[src/rtl/recirc_pkg.sv]
// Shared definitions for the multi-lane recirculator: FSM state encoding and
// a constant-evaluable ceil(log2) helper used to size pointers and counters.
package recirc_pkg;

    localparam int STATE_W = 2;

    typedef enum logic [STATE_W-1:0] {
        ST_IDLE    = 2'd0,
        ST_ACTIVE  = 2'd1,
        ST_DRAIN   = 2'd2,
        ST_ILLEGAL = 2'd3
    } state_e;

    function automatic int clog2(input int value);
        int res;
        int rem;
        res = 0;
        rem = value - 1;
        while (rem > 0) begin
            res = res + 1;
            rem = rem >> 1;
        end
        return res;
    endfunction

endpackage

[src/rtl/recirc_lane_fifo.sv]
// One lane's active-path FIFO. Pointers carry an extra wrap bit so full and
// empty are distinguished without a separate occupancy counter.
module recirc_lane_fifo
    import recirc_pkg::*;
#(
    parameter int WIDTH = 32,
    parameter int DEPTH = 4
) (
    input  logic             clk,
    input  logic             reset,
    input  logic             push,
    input  logic             pop,
    input  logic [WIDTH-1:0] din,
    output logic [WIDTH-1:0] head,
    output logic             empty,
    output logic             full,
    output logic             empty_next,
    output logic             overflow
);

    localparam int AW = clog2(DEPTH);
    localparam logic [AW:0] PTR_ONE = {{AW{1'b0}}, 1'b1};

    logic [AW:0]      wptr_q, wptr_d;
    logic [AW:0]      rptr_q, rptr_d;
    logic             ovf_q, ovf_d;
    logic [WIDTH-1:0] mem_q [DEPTH];
    logic [WIDTH-1:0] mem_d [DEPTH];
    logic             rd_s, wr_s;

    // Full/empty decode, push/pop qualification and next pointer/storage values.
    always_comb begin
        empty = (wptr_q == rptr_q);
        full  = (wptr_q[AW] != rptr_q[AW]) && (wptr_q[AW-1:0] == rptr_q[AW-1:0]);
        rd_s  = pop & ~empty;
        // A pop on a full FIFO frees the slot the incoming word overwrites.
        wr_s  = push & (~full | rd_s);
        mem_d = mem_q;
        if (wr_s) begin
            mem_d[wptr_q[AW-1:0]] = din;
            wptr_d = wptr_q + PTR_ONE;
        end else begin
            wptr_d = wptr_q;
        end
        if (rd_s) begin
            rptr_d = rptr_q + PTR_ONE;
        end else begin
            rptr_d = rptr_q;
        end
        if (push & ~wr_s) begin
            ovf_d = 1'b1;
        end else begin
            ovf_d = ovf_q;
        end
        empty_next = (wptr_d == rptr_d);
        if (empty) begin
            head = {WIDTH{1'b0}};
        end else begin
            head = mem_q[rptr_q[AW-1:0]];
        end
        overflow = ovf_q;
    end

    // Pointer and sticky overflow registers.
    always_ff @(posedge clk) begin
        if (reset) begin
            wptr_q <= {(AW+1){1'b0}};
            rptr_q <= {(AW+1){1'b0}};
            ovf_q  <= 1'b0;
        end else begin
            wptr_q <= wptr_d;
            rptr_q <= rptr_d;
            ovf_q  <= ovf_d;
        end
    end

    // Storage needs no reset: the head is masked while the FIFO is empty.
    always_ff @(posedge clk) begin
        mem_q <= mem_d;
    end

endmodule

[src/rtl/recirculador_multilane.sv]
// Multi-lane recirculator: routes valid words to per-lane active FIFOs while the
// link is active, otherwise to registered recirculation outputs, and sequences drain.
module recirculador_multilane
    import recirc_pkg::*;
#(
    parameter int LANES = 4,
    parameter int WIDTH = 32,
    parameter int DEPTH = 4,
    parameter int CNT_W = 16
) (
    input  logic                   clk_2f,
    input  logic                   reset,
    input  logic [LANES*WIDTH-1:0] data_input,
    input  logic [LANES-1:0]       valid,
    input  logic                   data_and_active,
    input  logic                   active_ready,
    output logic [LANES*WIDTH-1:0] data_recirculador_active,
    output logic [LANES-1:0]       valid_active,
    output logic [LANES*WIDTH-1:0] data_recirculador_inactive,
    output logic [LANES-1:0]       valid_inactive,
    output logic [LANES-1:0]       fifo_full,
    output logic [LANES-1:0]       overflow,
    output logic [CNT_W-1:0]       recirc_count,
    output logic [STATE_W-1:0]     state
);

    localparam int PC_W  = clog2(LANES + 1);
    localparam int SUM_W = CNT_W + PC_W;
    localparam logic [PC_W-1:0]  PC_ONE  = {{(PC_W-1){1'b0}}, 1'b1};
    localparam logic [SUM_W-1:0] SUM_MAX = {{PC_W{1'b0}}, {CNT_W{1'b1}}};

    logic [LANES-1:0]       push_s, pop_s, empty_s, empty_next_s, recirc_s;
    logic [LANES*WIDTH-1:0] inact_data_q, inact_data_d;
    logic [LANES-1:0]       inact_valid_q, inact_valid_d;
    logic [CNT_W-1:0]       cnt_q, cnt_d;
    logic [PC_W-1:0]        pc_s;
    logic [SUM_W-1:0]       sum_s;
    state_e                 state_q, state_d;

    for (genvar g = 0; g < LANES; g++) begin : g_lane
        recirc_lane_fifo #(
            .WIDTH (WIDTH),
            .DEPTH (DEPTH)
        ) u_fifo (
            .clk        (clk_2f),
            .reset      (reset),
            .push       (push_s[g]),
            .pop        (pop_s[g]),
            .din        (data_input[g*WIDTH +: WIDTH]),
            .head       (data_recirculador_active[g*WIDTH +: WIDTH]),
            .empty      (empty_s[g]),
            .full       (fifo_full[g]),
            .empty_next (empty_next_s[g]),
            .overflow   (overflow[g])
        );
    end

    // Lane routing, recirculation registers and saturating word counter.
    always_comb begin
        valid_active  = ~empty_s;
        push_s        = valid & {LANES{data_and_active}};
        pop_s         = valid_active & {LANES{active_ready}};
        recirc_s      = valid & ~{LANES{data_and_active}};
        inact_valid_d = recirc_s;
        inact_data_d  = inact_data_q;
        pc_s          = {PC_W{1'b0}};
        for (int i = 0; i < LANES; i++) begin
            if (push_s[i]) begin
                inact_data_d[i*WIDTH +: WIDTH] = inact_data_q[i*WIDTH +: WIDTH];
            end else begin
                inact_data_d[i*WIDTH +: WIDTH] = data_input[i*WIDTH +: WIDTH];
            end
            if (recirc_s[i]) begin
                pc_s = pc_s + PC_ONE;
            end else begin
                pc_s = pc_s;
            end
        end
        sum_s = {{PC_W{1'b0}}, cnt_q} + {{CNT_W{1'b0}}, pc_s};
        if (sum_s > SUM_MAX) begin
            cnt_d = {CNT_W{1'b1}};
        end else begin
            cnt_d = sum_s[CNT_W-1:0];
        end
        data_recirculador_inactive = inact_data_q;
        valid_inactive             = inact_valid_q;
        recirc_count               = cnt_q;
    end

    // Recirculation path and counter registers.
    always_ff @(posedge clk_2f) begin
        if (reset) begin
            inact_data_q  <= {(LANES*WIDTH){1'b0}};
            inact_valid_q <= {LANES{1'b0}};
            cnt_q         <= {CNT_W{1'b0}};
        end else begin
            inact_data_q  <= inact_data_d;
            inact_valid_q <= inact_valid_d;
            cnt_q         <= cnt_d;
        end
    end

    // FSM state register.
    always_ff @(posedge clk_2f) begin
        if (reset) begin
            state_q <= ST_IDLE;
        end else begin
            state_q <= state_d;
        end
    end

    // FSM next state; a reasserted link takes priority over finishing a drain.
    always_comb begin
        state_d = ST_IDLE;
        case (state_q)
            ST_IDLE: begin
                if (data_and_active) state_d = ST_ACTIVE;
                else                 state_d = ST_IDLE;
            end
            ST_ACTIVE: begin
                if (data_and_active)  state_d = ST_ACTIVE;
                else if (~&empty_s)   state_d = ST_DRAIN;
                else                  state_d = ST_IDLE;
            end
            ST_DRAIN: begin
                if (data_and_active)     state_d = ST_ACTIVE;
                else if (&empty_next_s)  state_d = ST_IDLE;
                else                     state_d = ST_DRAIN;
            end
            default: state_d = ST_IDLE;
        endcase
    end

    // FSM output decode.
    always_comb begin
        case (state_q)
            ST_IDLE:   state = 2'd0;
            ST_ACTIVE: state = 2'd1;
            ST_DRAIN:  state = 2'd2;
            default:   state = 2'd0;
        endcase
    end

endmodule

[config.mk]
export PLATFORM = ihp-sg13g2
export DESIGN_NAME = recirculador_multilane
export DESIGN_NICKNAME = d
export VERILOG_FILES = /design/src/rtl/recirc_pkg.sv /design/src/rtl/recirc_lane_fifo.sv /design/src/rtl/recirculador_multilane.sv
export SDC_FILE = /design/constraint.sdc
export NUM_CORES = 1
export LEC_CHECK = 0
export BUFFER_PORTS_ARGS = -buffer_cell sg13g2_buf_2
export CORE_MARGIN = 20
export CORE_UTILIZATION = 45
export CTS_CLUSTER_SIZE = 5
export DETAILED_ROUTE_END_ITERATION = 12
export GPL_ROUTABILITY_DRIVEN = 0
export PLACE_DENSITY = 0.66
export SLEW_MARGIN = 20
export SYNTH_ARGS = -nofsm -noshare
export SYNTH_HDL_FRONTEND = slang
export SYNTH_SLANG_ARGS = --single-unit
[constraint.sdc]
create_clock -name clk_2f -period 1.6 [get_ports clk_2f]
set_input_delay 0.16 -clock clk_2f [delete_from_list [all_inputs] [get_ports clk_2f]]
set_output_delay 0.16 -clock clk_2f [all_outputs]
set_load 0.02 [all_outputs]
After elaboration in Yosys (flattened, before gate mapping)
Cells that the tools add are included.

Register bits: 690. Bits of input ports: 136.

Reduce and logical (&&, ||, !) cells: 11. Multiplexer cells: 48. Eq/ne operators: 18. Add/subtract/negate cells: 12. Order comparisons: 13. Bitwise gates (word level): 41.

Operator list (number): bitwise mux 128 bit (4); two-way mux 32 bit (16); binary-select mux 32 bit (select 2 bit) (4); demux 32 bit (select 2 bit) (4); adder 3 x 1 -> 3 bit (second input constant) (11); two-way mux 3 bit (11); == test 3 bit (8); >= comparator 3 bit (second input constant) (8); inverter 2 -> 3 bit (8); adder 16 x 3 -> 17 bit (1); greater-than comparator 17 x 16 -> 1 bit (second input constant) (1); two-way mux 16 bit (1); AND 1 bit (12); AND 4 bit (3); < comparator 3 x 1 -> 1 bit (second input constant) (4); inverter 1 bit (12); == test 2 bit (4); logical AND 1 bit (8); two-way mux 2 bit (4); inverter 4 bit (2); AND reduction 4 bit (2); case mux 2 bit (3 select lines) (1); inequality test 1 bit (4); OR 1 bit (4); other kinds (5) (6).

Longest topological paths before layout
Gate-level depths: netlist of run 1.

Depth after elaboration: 12. Gate-level depth with buffers: 11.

Cells and area by module
From an unflattened synthesis of run 1, not the netlist that was laid out.

Cells, all modules: 2362. Area, all modules: 57650.6 sq um.

Modules (own cells, without submodules): recirc_lane_fifo (g_lane[0].u_fifo ...) (instances 3, cells an instance 413, sequential area each 6613.5 sq um, area each 11385.4 sq um); recirculador_multilane (instances 1, cells an instance 709, sequential area each 7348.3 sq um, area each 12169.0 sq um); recirc_lane_fifo (g_lane[3].u_fifo) (instances 1, cells an instance 414, sequential area each 6613.5 sq um, area each 11325.5 sq um).

Worst setup path after synthesis of run 1
No wires, ideal clock.

Path type: reg2reg. Start point: reg g_lane[2].u_fifo.wptr_q[0]. End point: reg state_q[1]. Arrival: 1.319 ns. Cell stages (with the launch flop): 11. Setup slack: 0.158 ns. Buffers on the path: 3. Library setup time: 0.123 ns. Period minus slack after synthesis: 1.442 ns. Path through: dfrbpq_1 buf_8 xor2_1 nor4_1 buf_4 or3_1 buf_4 a21o_1 a221oi_1 and4_1 a21oi_2.

Word-level cells in the longest chain between the ends: 12.

Ends and longest elaborated chain: start, declared (RTL line recirc_lane_fifo.sv:24) `logic [AW:0] wptr_q, wptr_d;`; start signal, assigned (RTL line recirc_lane_fifo.sv:67) `wptr_q <= {(AW+1){1'b0}};`; start signal, assigned (RTL line recirc_lane_fifo.sv:71) `wptr_q <= wptr_d;`; == test 3 bit (RTL line recirc_lane_fifo.sv:33) `empty = (wptr_q == rptr_q);`; inverter 4 bit (RTL line recirculador_multilane.sv:60) `valid_active = ~empty_s;`; AND 4 bit (RTL line recirculador_multilane.sv:62) `pop_s = valid_active & {LANES{active_ready}};`; AND 1 bit (RTL line recirc_lane_fifo.sv:35) `rd_s = pop & ~empty;`; OR 1 bit (RTL line recirc_lane_fifo.sv:37) `wr_s = push & (~full | rd_s);`; AND 1 bit (RTL line recirc_lane_fifo.sv:37); two-way mux 3 bit (RTL line recirc_lane_fifo.sv:39) `if (wr_s) begin`; == test 3 bit (RTL line recirc_lane_fifo.sv:55) `empty_next = (wptr_d == rptr_d);`; AND reduction 4 bit (RTL line recirculador_multilane.sv:127) `else if (&empty_next_s) state_d = ST_IDLE;`; two-way mux 2 bit (RTL line recirculador_multilane.sv:127); two-way mux 2 bit (RTL line recirculador_multilane.sv:126) `if (data_and_active) state_d = ST_ACTIVE;`; case mux 2 bit (3 select lines) (*) (RTL line recirculador_multilane.sv:115) `case (state_q)`; end signal, assigned (RTL line recirculador_multilane.sv:108) `state_q <= state_d;`; end, declared (RTL line recirculador_multilane.sv:38) `state_e state_q, state_d;`.

Every way passes the cells marked *; elsewhere a longest branch is shown, timed or not. A chain may end at the register's enable or synchronous reset.

Worst setup path in the final report of run 1
Start point: reg g_lane[1].u_fifo.rptr_q[1]. End point: reg state_q[1].

Word-level cells in the longest chain between the ends: 12.

Ends and longest elaborated chain: start, declared (RTL line recirc_lane_fifo.sv:25) `logic [AW:0] rptr_q, rptr_d;`; start signal, assigned (RTL line recirc_lane_fifo.sv:68) `rptr_q <= {(AW+1){1'b0}};`; start signal, assigned (RTL line recirc_lane_fifo.sv:72) `rptr_q <= rptr_d;`; == test 3 bit (RTL line recirc_lane_fifo.sv:33); inverter 4 bit (RTL line recirculador_multilane.sv:60); AND 4 bit (RTL line recirculador_multilane.sv:62); AND 1 bit (RTL line recirc_lane_fifo.sv:35); OR 1 bit (RTL line recirc_lane_fifo.sv:37); AND 1 bit (RTL line recirc_lane_fifo.sv:37); two-way mux 3 bit (RTL line recirc_lane_fifo.sv:39); == test 3 bit (RTL line recirc_lane_fifo.sv:55); AND reduction 4 bit (RTL line recirculador_multilane.sv:127); two-way mux 2 bit (RTL line recirculador_multilane.sv:127); two-way mux 2 bit (RTL line recirculador_multilane.sv:126); case mux 2 bit (3 select lines) (*) (RTL line recirculador_multilane.sv:115).

Marked as above.

==> results of run 1 <==
==> power by group <==
| part | internal [W] | switching (W) |
|---|---|---|
| Sequential | 0.0272 | 0.00101 |
| Clock | 0.0178 | 0.00670 |
| Combinational | 0.00535 | 0.00354 |
==> timing repair <==
action	CTS	global route
setup buffers	27	25
setup endpoints to repair	132	301
gates resized for setup	154	155
pin swaps	12	22
endpoints found under the hold margin	645	0
hold buffers	133	0
==> per-layer routing <==
metal | part of all wire, % | vias up
Metal5 | 0.053 | -
Metal4 | 1.4 | 4
Metal3 | 46 | 278
Metal2 | 53 | 10010
Metal1 | - | 11521
==> critical path, cell delays in order (launching register included) <==
cell	delay, ns
sg13g2_dfrbpq_2	0.21
sg13g2_xnor2_1	0.12
sg13g2_nand3_1	0.16
sg13g2_buf_2	0.15
sg13g2_buf_1	0.08
sg13g2_buf_1	0.10
sg13g2_or4_1	0.22
sg13g2_a221oi_1	0.16
sg13g2_and4_1	0.20
sg13g2_a21oi_2	0.06
==> logic make-up after synthesis <==
family	share of synthesized area, %
muxes	24.3
and+or+nand+nor	8.10
AOI/OAI and AO/OA	3.10
buffers and inverters	5.52
xor gates and xnor gates	1.29
other	0.0124
DFF	57.7
==> area by class of cell <==
type                            instances  area [um^2]
Fill cell                            5755        47300
Sequential cell                       690        33800
Timing Repair Buffer                  898        11300
Inverter                               17         92.5
Multi-Input combinational cell       1461        21600
Clock buffer                          197         8940
Tie cell                              690         5010
==> cells in the final DEF (no fill, tap or decap), types with 26 or more instances in the layout <==
master | Yosys | final
sg13g2_tiehi | 1 | 690
sg13g2_dfrbpq_1 | 690 | 676
sg13g2_mux2_1 | 514 | 514
sg13g2_buf_2 | 43 | 411
sg13g2_nand2_1 | 289 | 288
sg13g2_buf_16 | 0 | 206
sg13g2_buf_1 | 240 | 174
sg13g2_a21oi_1 | 159 | 159
sg13g2_buf_8 | 26 | 134
sg13g2_dlygate4sd3_1 | 0 | 133
sg13g2_mux4_1 | 128 | 128
sg13g2_and2_1 | 147 | 121
sg13g2_nor2_1 | 45 | 43
sg13g2_buf_4 | 27 | 37
sg13g2_xnor2_1 | 30 | 30
sg13g2_and2_2 | 0 | 26
==> through the flow <==
stage | instances | total power, W | area, um^2 | setup WS [ns] | hold WS, ns
3_3_place_gp | 3574 | 0.0353 | 67000 | 0.0330 | 0.278
4_1_cts | 3930 | 0.0609 | 79200 | -0.0504 | 0.0692
6_report | 3953 | 0.0616 | 80800 | 0.0227 | 0.120
2_1_floorplan | 3194 | 0.0331 | 63600 | 0.158 | 0.260
3_5_place_dp | 3574 | 0.0355 | 67000 | 0.0231 | 0.283
5_1_grt | 3953 | 0.0634 | 80800 | -0.0993 | 0.0904
==> sequential cells by signal, summed over array words and instances (netlist names) <==
name and flops:
state_q 2, g_lane.u_fifo.wptr_q 12, g_lane.u_fifo.rptr_q 12, recirc_count 16
g_lane.u_fifo.mem_q 512, data_recirculador_inactive 128, valid_inactive 4, g_lane.u_fifo.overflow 4
==> how the worst max path moves through the flow <==
stage	cells after the start	slack (ns)	end	startpoint
floorplan	10	0.16	state_q[1]	g_lane[2].u_fifo.wptr_q[0]
finish	9	0.02	state_q[1]	g_lane[1].u_fifo.rptr_q[1]
global placement	7	0.03	state_q[1]	g_lane[1].u_fifo.rptr_q[0]
CTS	8	-0.05	data_recirculador_active[99]	g_lane[3].u_fifo.wptr_q[0]
detailed placement	7	0.02	state_q[1]	g_lane[1].u_fifo.rptr_q[0]
global route	8	-0.1	data_recirculador_active[108]	g_lane[3].u_fifo.rptr_q[0]
==> synth_stat cells <==
library cell     number  area [um^2]
sg13g2_and4_1         3         43.5
sg13g2_nor2b_1       11         99.8
sg13g2_or2_1          1         9.07
sg13g2_o21ai_1       13          118
sg13g2_a21oi_2        1         14.5
sg13g2_xor2_1        22          319
sg13g2_mux4_1       128         4880
sg13g2_nor4_1         6         65.3
sg13g2_buf_1        240         1740
sg13g2_buf_4         27          392
sg13g2_a221oi_1       7          102
sg13g2_a21o_1         6         76.2
sg13g2_nand3b_1       4         50.8
sg13g2_buf_8         26          613
sg13g2_nor3_2         4         65.3
sg13g2_nor2_2         2         21.8
sg13g2_and2_1       147         1330
sg13g2_a22oi_1        6         65.1
sg13g2_nor3_1        16          145
sg13g2_tiehi          1         7.26
sg13g2_or4_1          3         43.5
sg13g2_nor2_1        45          327
sg13g2_nand2_1      289         2100
sg13g2_nand3_1       21          191
sg13g2_inv_1         17         92.5
sg13g2_mux2_1       514         9330
sg13g2_or3_1          2         25.4
sg13g2_and3_1         3         38.1
sg13g2_xnor2_1       30          435
sg13g2_nand4_1       14          152
sg13g2_nand2b_1       4         36.3
sg13g2_buf_2         43          390
sg13g2_a21oi_1      159         1440
sg13g2_dfrbpq_1     690        33800
==> flow_summary.yaml, run 1 <==
worst_hold_path:
  min_from: "data_and_active"
  class_of_the_tightest_hold_or_removal_check: "primary input to register"
  min_path_cells: 4
  min_to: "state_q[0]"
critical_path:
  r2r_start: "g_lane[1].u_fifo.rptr_q[1]"
  r2r-end: "state_q[1]"
  cp_data_arrival_time_ns: 1.85
  timing.reg2reg.worst_path_depth: 9
  kind_of_end_point_of_the_critical_path: "register"
  timing.critical_path.required_ns: 1.87
  worst_setup_path_start_kind: "register"
  path_class: "register to register"
  critical_path.max_fanout: 4
  rrSetupSlack_ns: 0.02
global_routing:
  global_route.usage.metal2_pct: 22.6
  busiest_layer_in_global_routing: "Metal2"
  grt_first_pass_wirelength_mm: 179
  grtUsagemetal4_pct: 0.0576
  grt_usage_pct: 9.48
  first_global_vias: 23986
  overflow: 0
  number_of_antenna_violations_at_the_first_check_in_global_routing: 1
  gr-usage-metal3_pct: 15.9
  grt_start_max_net_pins: 17
layout:
  area_growth_pct: 37.9
  insertedDiodeCount: 0
  fin_util_pct: 63.1
  drive_above_1_share_pct: 21.4
  layout.nets: 4081
clock_network:
  cts_buffers: 187
  htree_num_levels: 5
  clk_pin_slew_ns: 0.02
  cts-root-buf: "sg13g2_buf_16"
  clock_tree_from_tritoncts: "done"
  cts_max_path_buffers: 4
  sinks_on_the_clock_net: 690
  clkLatencyLatePin_ns: 0.40
detailed_routing:
  drtPass1Iterations: 5
  antenna_violating_nets_post_route: 0
  vias_per_cell: 5.52
  wire_per_inst_um: 30.5
  metal2_length_mm: 63.8
  wl_metal3_mm: 55.2
  detailroute.via_count: 21813
  route.detailed.drc: 0
  route.metal4.wl_mm: 1.66
  finalWirelength_mm: 121
  initialDrtViolationCount: 834
sta:
  final-max-slew-violation-count: 0
  max_freq_mhz: 634
  timing.clock.skew_ns: 0.00952
  unrepaired_setup_endpoints_after_global_routing: "yes"
  timing.final.crit_share_pct: 98.6
  totalNegativeSetupSlack_ns: 0
  timing.max_slew.rel_slack_pct: 88.0
  drv_fanout: 1
  timing_worst_slew_pin_value_ns: 0.302
  final_period_minus_worst_setup_slack_ns: 1.58
  setup-violations-final: 0
  final-hold-violation-count: 0
floorplan:
  start_util_pct: 45.7
  floorplan.die.height_um: 401
  top_level_ports: 426
  die-area_um2: 161000
  floorplan.tapcells: 0
  fp.dieW_um: 401
  row_count: 94
  design.core.area_um2: 128000
power_and_ir_drop:
  power.density_cell_area_nw_per_um2: 763
  irDropWorstVdd_v: 0.0134
  leakage_power_nw: 3740
synth:
  synth_seq_area_share_pct: 57.7
  synthDistinctLibCells: 34
  synthesis.area_um2: 58600
  synth-warning-count: 1
  postSynthCellCount: 2505
  synth.ff_latch_count: 690
  syn_avg_cell_area_um2: 23.4
place:
  dp_hpwl_mm: 90.1
  port-buffer-count: 425
job:
  cap_violations: 0
run_status:
  violations_in_the_final_reports: "fanout limit"
  status: "finished with violations"
(Power assumes the default switching activity.)
==> run 2: changes to the inputs <==
Settings changed: CORE_UTILIZATION 45 to 58, PLACE_DENSITY 0.66 to 0.82.
==> flow_summary.yaml, run 2 (synthesis gave the netlist of run 1 again) <==
detailed_routing:
  metal2_length_mm: 85.4
  maxUsedRoutingLayer: "Metal5"
  route.detailed.drc: 0
  initialDrtViolationCount: 1955
  detailroute.via_count: 25808
  wl_metal3_mm: 64.5
  finalWirelength_mm: 162
  antenna_violating_nets_post_route: 0
  vias_per_cell: 6.51
  wire_per_inst_um: 40.8
  drtPass1Iterations: 5
  route.metal4.wl_mm: 12.0
sta:
  fin_worst_hold_slack_ns: 0.131
  final_period_minus_worst_setup_slack_ns: 1.71
  timing.max_slew.rel_slack_pct: 88.5
  timing_worst_slew_pin_value_ns: 0.289
  timing.clock.skew_ns: 0.0136
  final_critical_path_setup_slack_ns: -0.109
  drv_fanout: 1
  setup-violations-final: 19
  max_freq_mhz: 585
  timing.final.crit_share_pct: 107
  final-hold-violation-count: 0
  final-max-slew-violation-count: 0
  unrepaired_setup_endpoints_after_global_routing: "yes"
floorplan:
  die-area_um2: 128000
  floorplan.die.height_um: 358
  start_util_pct: 58.8
  fp.dieW_um: 358
  row_count: 83
  top_level_ports: 426
  floorplan.tapcells: 0
  design.core.area_um2: 99500
critical_path:
  timing.reg2reg.worst_path_depth: 9
  r2r-end: "g_lane[2].u_fifo.mem_q[59]"
  timing.critical_path.required_ns: 1.88
  rrSetupSlack_ns: -0.03
  critical_path.max_fanout: 8
  timing.critical_path.slowest_cell_delay_ns: 0.40
  cp_data_arrival_time_ns: 1.99
  r2r_start: "g_lane[2].u_fifo.wptr_q[1]"
  worst_setup_path_start_kind: "primary input"
  critical_path.top_delay_family: "buffers and inverters"
  path_buf_inv: 5
  worstPathCellList: "dlygate4sd3_1 > buf_2 > and2_1 > buf_1 > buf_2 > nand2_1 > a21oi_1 > dlygate4sd3_1"
  worst_path_max_delay_cell: "sg13g2_dlygate4sd3_1"
  path_class: "primary input to register"
  kind_of_end_point_of_the_critical_path: "register"
layout:
  mostFrequentLayoutCells: "sg13g2_tiehi, sg13g2_dfrbpq_1, sg13g2_mux2_1"
  layout_commonest_cell: "sg13g2_tiehi"
  largest_register_ff_count: 512
  drive_above_1_share_pct: 22.1
  layout.nets: 4093
  register_containing_the_most_flip_flops_in_the_final_layout: "g_lane.u_fifo.mem_q"
  final.fill_count: 2828
  fin_util_pct: 81.4
  area_growth_pct: 38.3
  design_area_um2: 81000
  insertedDiodeCount: 0
clock_network:
  cts_buffers: 187
  clock_tree_from_tritoncts: "done"
  sinks_on_the_clock_net: 690
  cts-root-buf: "sg13g2_buf_16"
  clk_pin_slew_ns: 0.02
  clkLatencyLatePin_ns: 0.40
  cts_max_path_buffers: 4
  htree_num_levels: 5
global_routing:
  overflow: 0
  grt_start_max_net_pins: 17
  first_global_vias: 25526
  grt_usage_pct: 14.4
  grt_first_pass_wirelength_mm: 211
  number_of_antenna_violations_at_the_first_check_in_global_routing: 1
power_and_ir_drop:
  power.density_cell_area_nw_per_um2: 781
  irDropWorstVdd_v: 0.0394
  totalPowerFinal_w: 0.0633
  leakage_power_nw: 2080
run_status:
  violations_in_the_final_reports: "fanout limit, setup timing"
  status: "finished with violations"
place:
  placement.cell_area_um2: 66700
  dp_hpwl_mm: 88.7
  port-buffer-count: 425
  place_ws_ns: -0.00529
job:
  cap_violations: 0
worst_hold_path:
  min_from: "data_and_active"
  class_of_the_tightest_hold_or_removal_check: "primary input to register"
  min_to: "state_q[0]"
  min_path_cells: 4
run 2: cell types whose count changed in the layout (fill, tap and decap cells not counted), sizes merged:
cell         previous run  this run
buf                   962       973
dlygate4sd3           133       134
run 2: what timing repair did:
action,in CTS,in global routing
resized for setup,191,190
setup endpoints to repair,163,495
endpoints found under the hold margin,641,0
setup buffers,54,34
pin swaps,19,23
hold buffers,134,0
run 2: worst min-delay path, cell delays in order:
cell            delay [ns]
sg13g2_buf_2          0.10
sg13g2_buf_1          0.14
sg13g2_nand2_1        0.06
sg13g2_a21oi_1        0.03
run 2: worst max path at each step:
| stage | cells past startpoint | to | start | slack [ns] |
|---|---|---|---|---|
| floorplan | 10 | state_q[1] | g_lane[2].u_fifo.wptr_q[0] | 0.16 |
| global placement | 8 | data_recirculador_active[78] | g_lane[2].u_fifo.rptr_q[1] | 0.02 |
| detailed placement | 8 | data_recirculador_active[78] | g_lane[2].u_fifo.rptr_q[1] | -0.005 |
| CTS | 13 | state_q[1] | g_lane[2].u_fifo.rptr_q[1] | -0.09 |
| global route | 8 | data_recirculador_active[65] | g_lane[2].u_fifo.rptr_q[1] | -0.13 |
| finish | 8 | data_recirculador_inactive[124] | valid[3] | -0.11 |
run 2: final cells by class:
type,instances,area (um^2),area share [%]
Timing Repair Buffer,910,11400,14.1
Clock buffer,197,8940,11.0
Inverter,17,92.5,0.114
Multi-Input combinational cell,1461,21700,26.8
Sequential cell,690,33800,41.8
Tie cell,690,5010,6.18
run 2: stage by stage:
stage / setup TNS [ns] / instances
2_1_floorplan: 0 / 3194
3_3_place_gp: 0 / 3559
3_5_place_dp: -0.00879 / 3559
4_1_cts: -1.54 / 3942
5_1_grt: -9.41 / 3965
6_report: -0.281 / 3965
run 2: power breakdown:
part | switching [W] | total (W) | internal [W]
Clock | 0.00720 | 0.0251 | 0.0179
Combinational | 0.00421 | 0.00971 | 0.00550
Sequential | 0.00135 | 0.0285 | 0.0272
run 2: per-layer routing:
metal,global-route usage [%],vias to the layer above
Metal1,-,11559
Metal2,36.4,12810
Metal3,21.6,1413
Metal4,1.15,26
Metal5,0,-
==> run 3: changes to the inputs <==
Settings changed: CORE_MARGIN 20 to 17.
==> flow_summary.yaml, run 3 (synthesis gave the netlist of run 1 again) <==
run_status:
  status: "finished with violations"
  violations_in_the_final_reports: "fanout limit, setup timing"
critical_path:
  kind_of_end_point_of_the_critical_path: "register"
  worst_path_max_delay_cell: "sg13g2_dfrbpq_2"
  path_class: "register to register"
  critical_path.max_fanout: 4
  worst_setup_path_start_kind: "register"
  worstPathCellList: "xnor2_1 > nand3_1 > buf_1 > buf_1 > buf_1 > buf_1 > buf_1 > buf_2 > buf_1 > buf_1 > buf_1 > buf_1 > buf_1 > buf_2 > nand2_2 > xor2_1 > nor2_1"
  cp_data_arrival_time_ns: 1.95
  cpMostUsedCell: "sg13g2_buf_1"
  timing.critical_path.required_ns: 1.87
  timing.critical_path.slowest_cell_delay_ns: 0.21
sta:
  final_period_minus_worst_setup_slack_ns: 1.68
  timing_worst_slew_pin_value_ns: 0.366
  setup-violations-final: 40
  timing.final.crit_share_pct: 105
  drv_fanout: 1
  final-hold-violation-count: 0
  timing.clock.skew_ns: 0.0119
  final_critical_path_setup_slack_ns: -0.0819
  timing.max_slew.rel_slack_pct: 85.4
  unrepaired_setup_endpoints_after_global_routing: "yes"
  max_freq_mhz: 595
  final-max-slew-violation-count: 0
detailed_routing:
  vias_per_cell: 6.59
  initialDrtViolationCount: 2323
  route.detailed.drc: 0
  drtPass1Iterations: 5
  antenna_violating_nets_post_route: 0
  wire_per_inst_um: 41.2
  detailroute.via_count: 26408
  finalWirelength_mm: 165
layout:
  insertedDiodeCount: 0
  largest_register_ff_count: 512
  final.fill_count: 2685
  mostFrequentLayoutCells: "sg13g2_tiehi, sg13g2_dfrbpq_1, sg13g2_mux2_1"
  fin_util_pct: 82.8
  area_growth_pct: 40.8
  drive_above_1_share_pct: 22.7
  non_filler_instance_count_after_layout: 4009
  layout_commonest_cell: "sg13g2_tiehi"
  register_containing_the_most_flip_flops_in_the_final_layout: "g_lane.u_fifo.mem_q"
  layout.nets: 4137
clock_network:
  clk_pin_slew_ns: 0.02
  cts_buffers: 187
  sinks_on_the_clock_net: 690
  clock_tree_from_tritoncts: "done"
  cts_max_path_buffers: 4
  htree_num_levels: 5
  cts-root-buf: "sg13g2_buf_16"
  clkLatencyLatePin_ns: 0.41
global_routing:
  grt_first_pass_wirelength_mm: 212
  grt_start_max_net_pins: 17
  overflow: 0
  first_global_vias: 25365
  grt_usage_pct: 14.9
  number_of_antenna_violations_at_the_first_check_in_global_routing: 1
place:
  dp_hpwl_mm: 88.2
  placed_cells_incl_taps: 3568
  port-buffer-count: 425
floorplan:
  floorplan.die.height_um: 352
  floorplan.tapcells: 0
  fp.dieW_um: 352
  start_util_pct: 58.8
  die-area_um2: 124000
  design.core.area_um2: 99500
  row_count: 83
  top_level_ports: 426
job:
  cap_violations: 0
power_and_ir_drop:
  leakage_power_nw: 2050
  irDropWorstVdd_v: 0.00876
  power.density_cell_area_nw_per_um2: 778
worst_hold_path:
  class_of_the_tightest_hold_or_removal_check: "primary input to register"
run 3: changes by cell type in the layout (fill, tap and decap cells not counted), sizes merged:
| cell | previous run | this run |
|---|---|---|
| buf | 973 | 1020 |
| dlygate4sd3 | 134 | 131 |
run 3: repair_timing:
action	in CTS	in global routing
setup buffers	70	67
pin swaps	17	36
endpoints found under the setup margin	186	498
hold buffers	131	0
resized for setup	222	250
endpoints found under the hold margin	642	0
run 3: worst paths after layout:
check	start	to	slack, ns	cells past startpoint
max	g_lane[1].u_fifo.rptr_q[0]	g_lane[1].u_fifo.rptr_q[0]	-0.08	17
min	reset	data_recirculador_inactive[78]	0.11	2
max reg2reg	g_lane[1].u_fifo.rptr_q[0]	g_lane[1].u_fifo.rptr_q[0]	-0.08	17
min reg2reg	data_recirculador_inactive[100]	data_recirculador_inactive[100]	0.29	2
run 3: metrics by stage:
stage               worst slack (ns)  cell area [um^2]  hold slack, ns  power, W  setup TNS (ns)
finish                       -0.0819             82400           0.111    0.0641          -0.641
floorplan                      0.158             63600           0.260    0.0331               0
detailed placement            -0.124             66800           0.279    0.0354           -5.83
CTS                          -0.0554             79800          0.0651    0.0614           -1.86
global placement             -0.0741             66800           0.275    0.0351           -2.22
global route                  -0.194             82400          0.0569    0.0653          -16.81
run 3: power by group:
| group | internal (W) | switching, W |
|---|---|---|
| Combinational | 0.00606 | 0.00439 |
| Sequential | 0.0272 | 0.00137 |
| Clock | 0.0179 | 0.00726 |
| Total | 0.0511 | 0.0130 |
run 3: area by class of cell:
cell class | count | area (um^2) | area share, %
sequential | 690 | 33800 | 41.0
multi-input combinational | 1461 | 21700 | 26.4
timing repair buffer | 954 | 12800 | 15.5
clock buffer | 197 | 8940 | 10.8
tie | 690 | 5010 | 6.08
inverter | 17 | 92.5 | 0.112
run 3: layer usage:
layer | vias to the layer above | global-route usage, % | wire, um
Metal1 | 11646 | - | -
Metal2 | 13254 | 38.0 | 87800
Metal3 | 1477 | 22.6 | 65600
Metal4 | 31 | 0.779 | 11600
Metal5 | - | 0.0166 | 350
run 3: critical path, delay by kind of cell, from the launching register on:
kind                      cells  cell delay [ns]
buffers and inverters        12             0.86
and+or+nand+nor               3             0.25
xor gates and xnor gates      2             0.23
DFF                           1             0.21
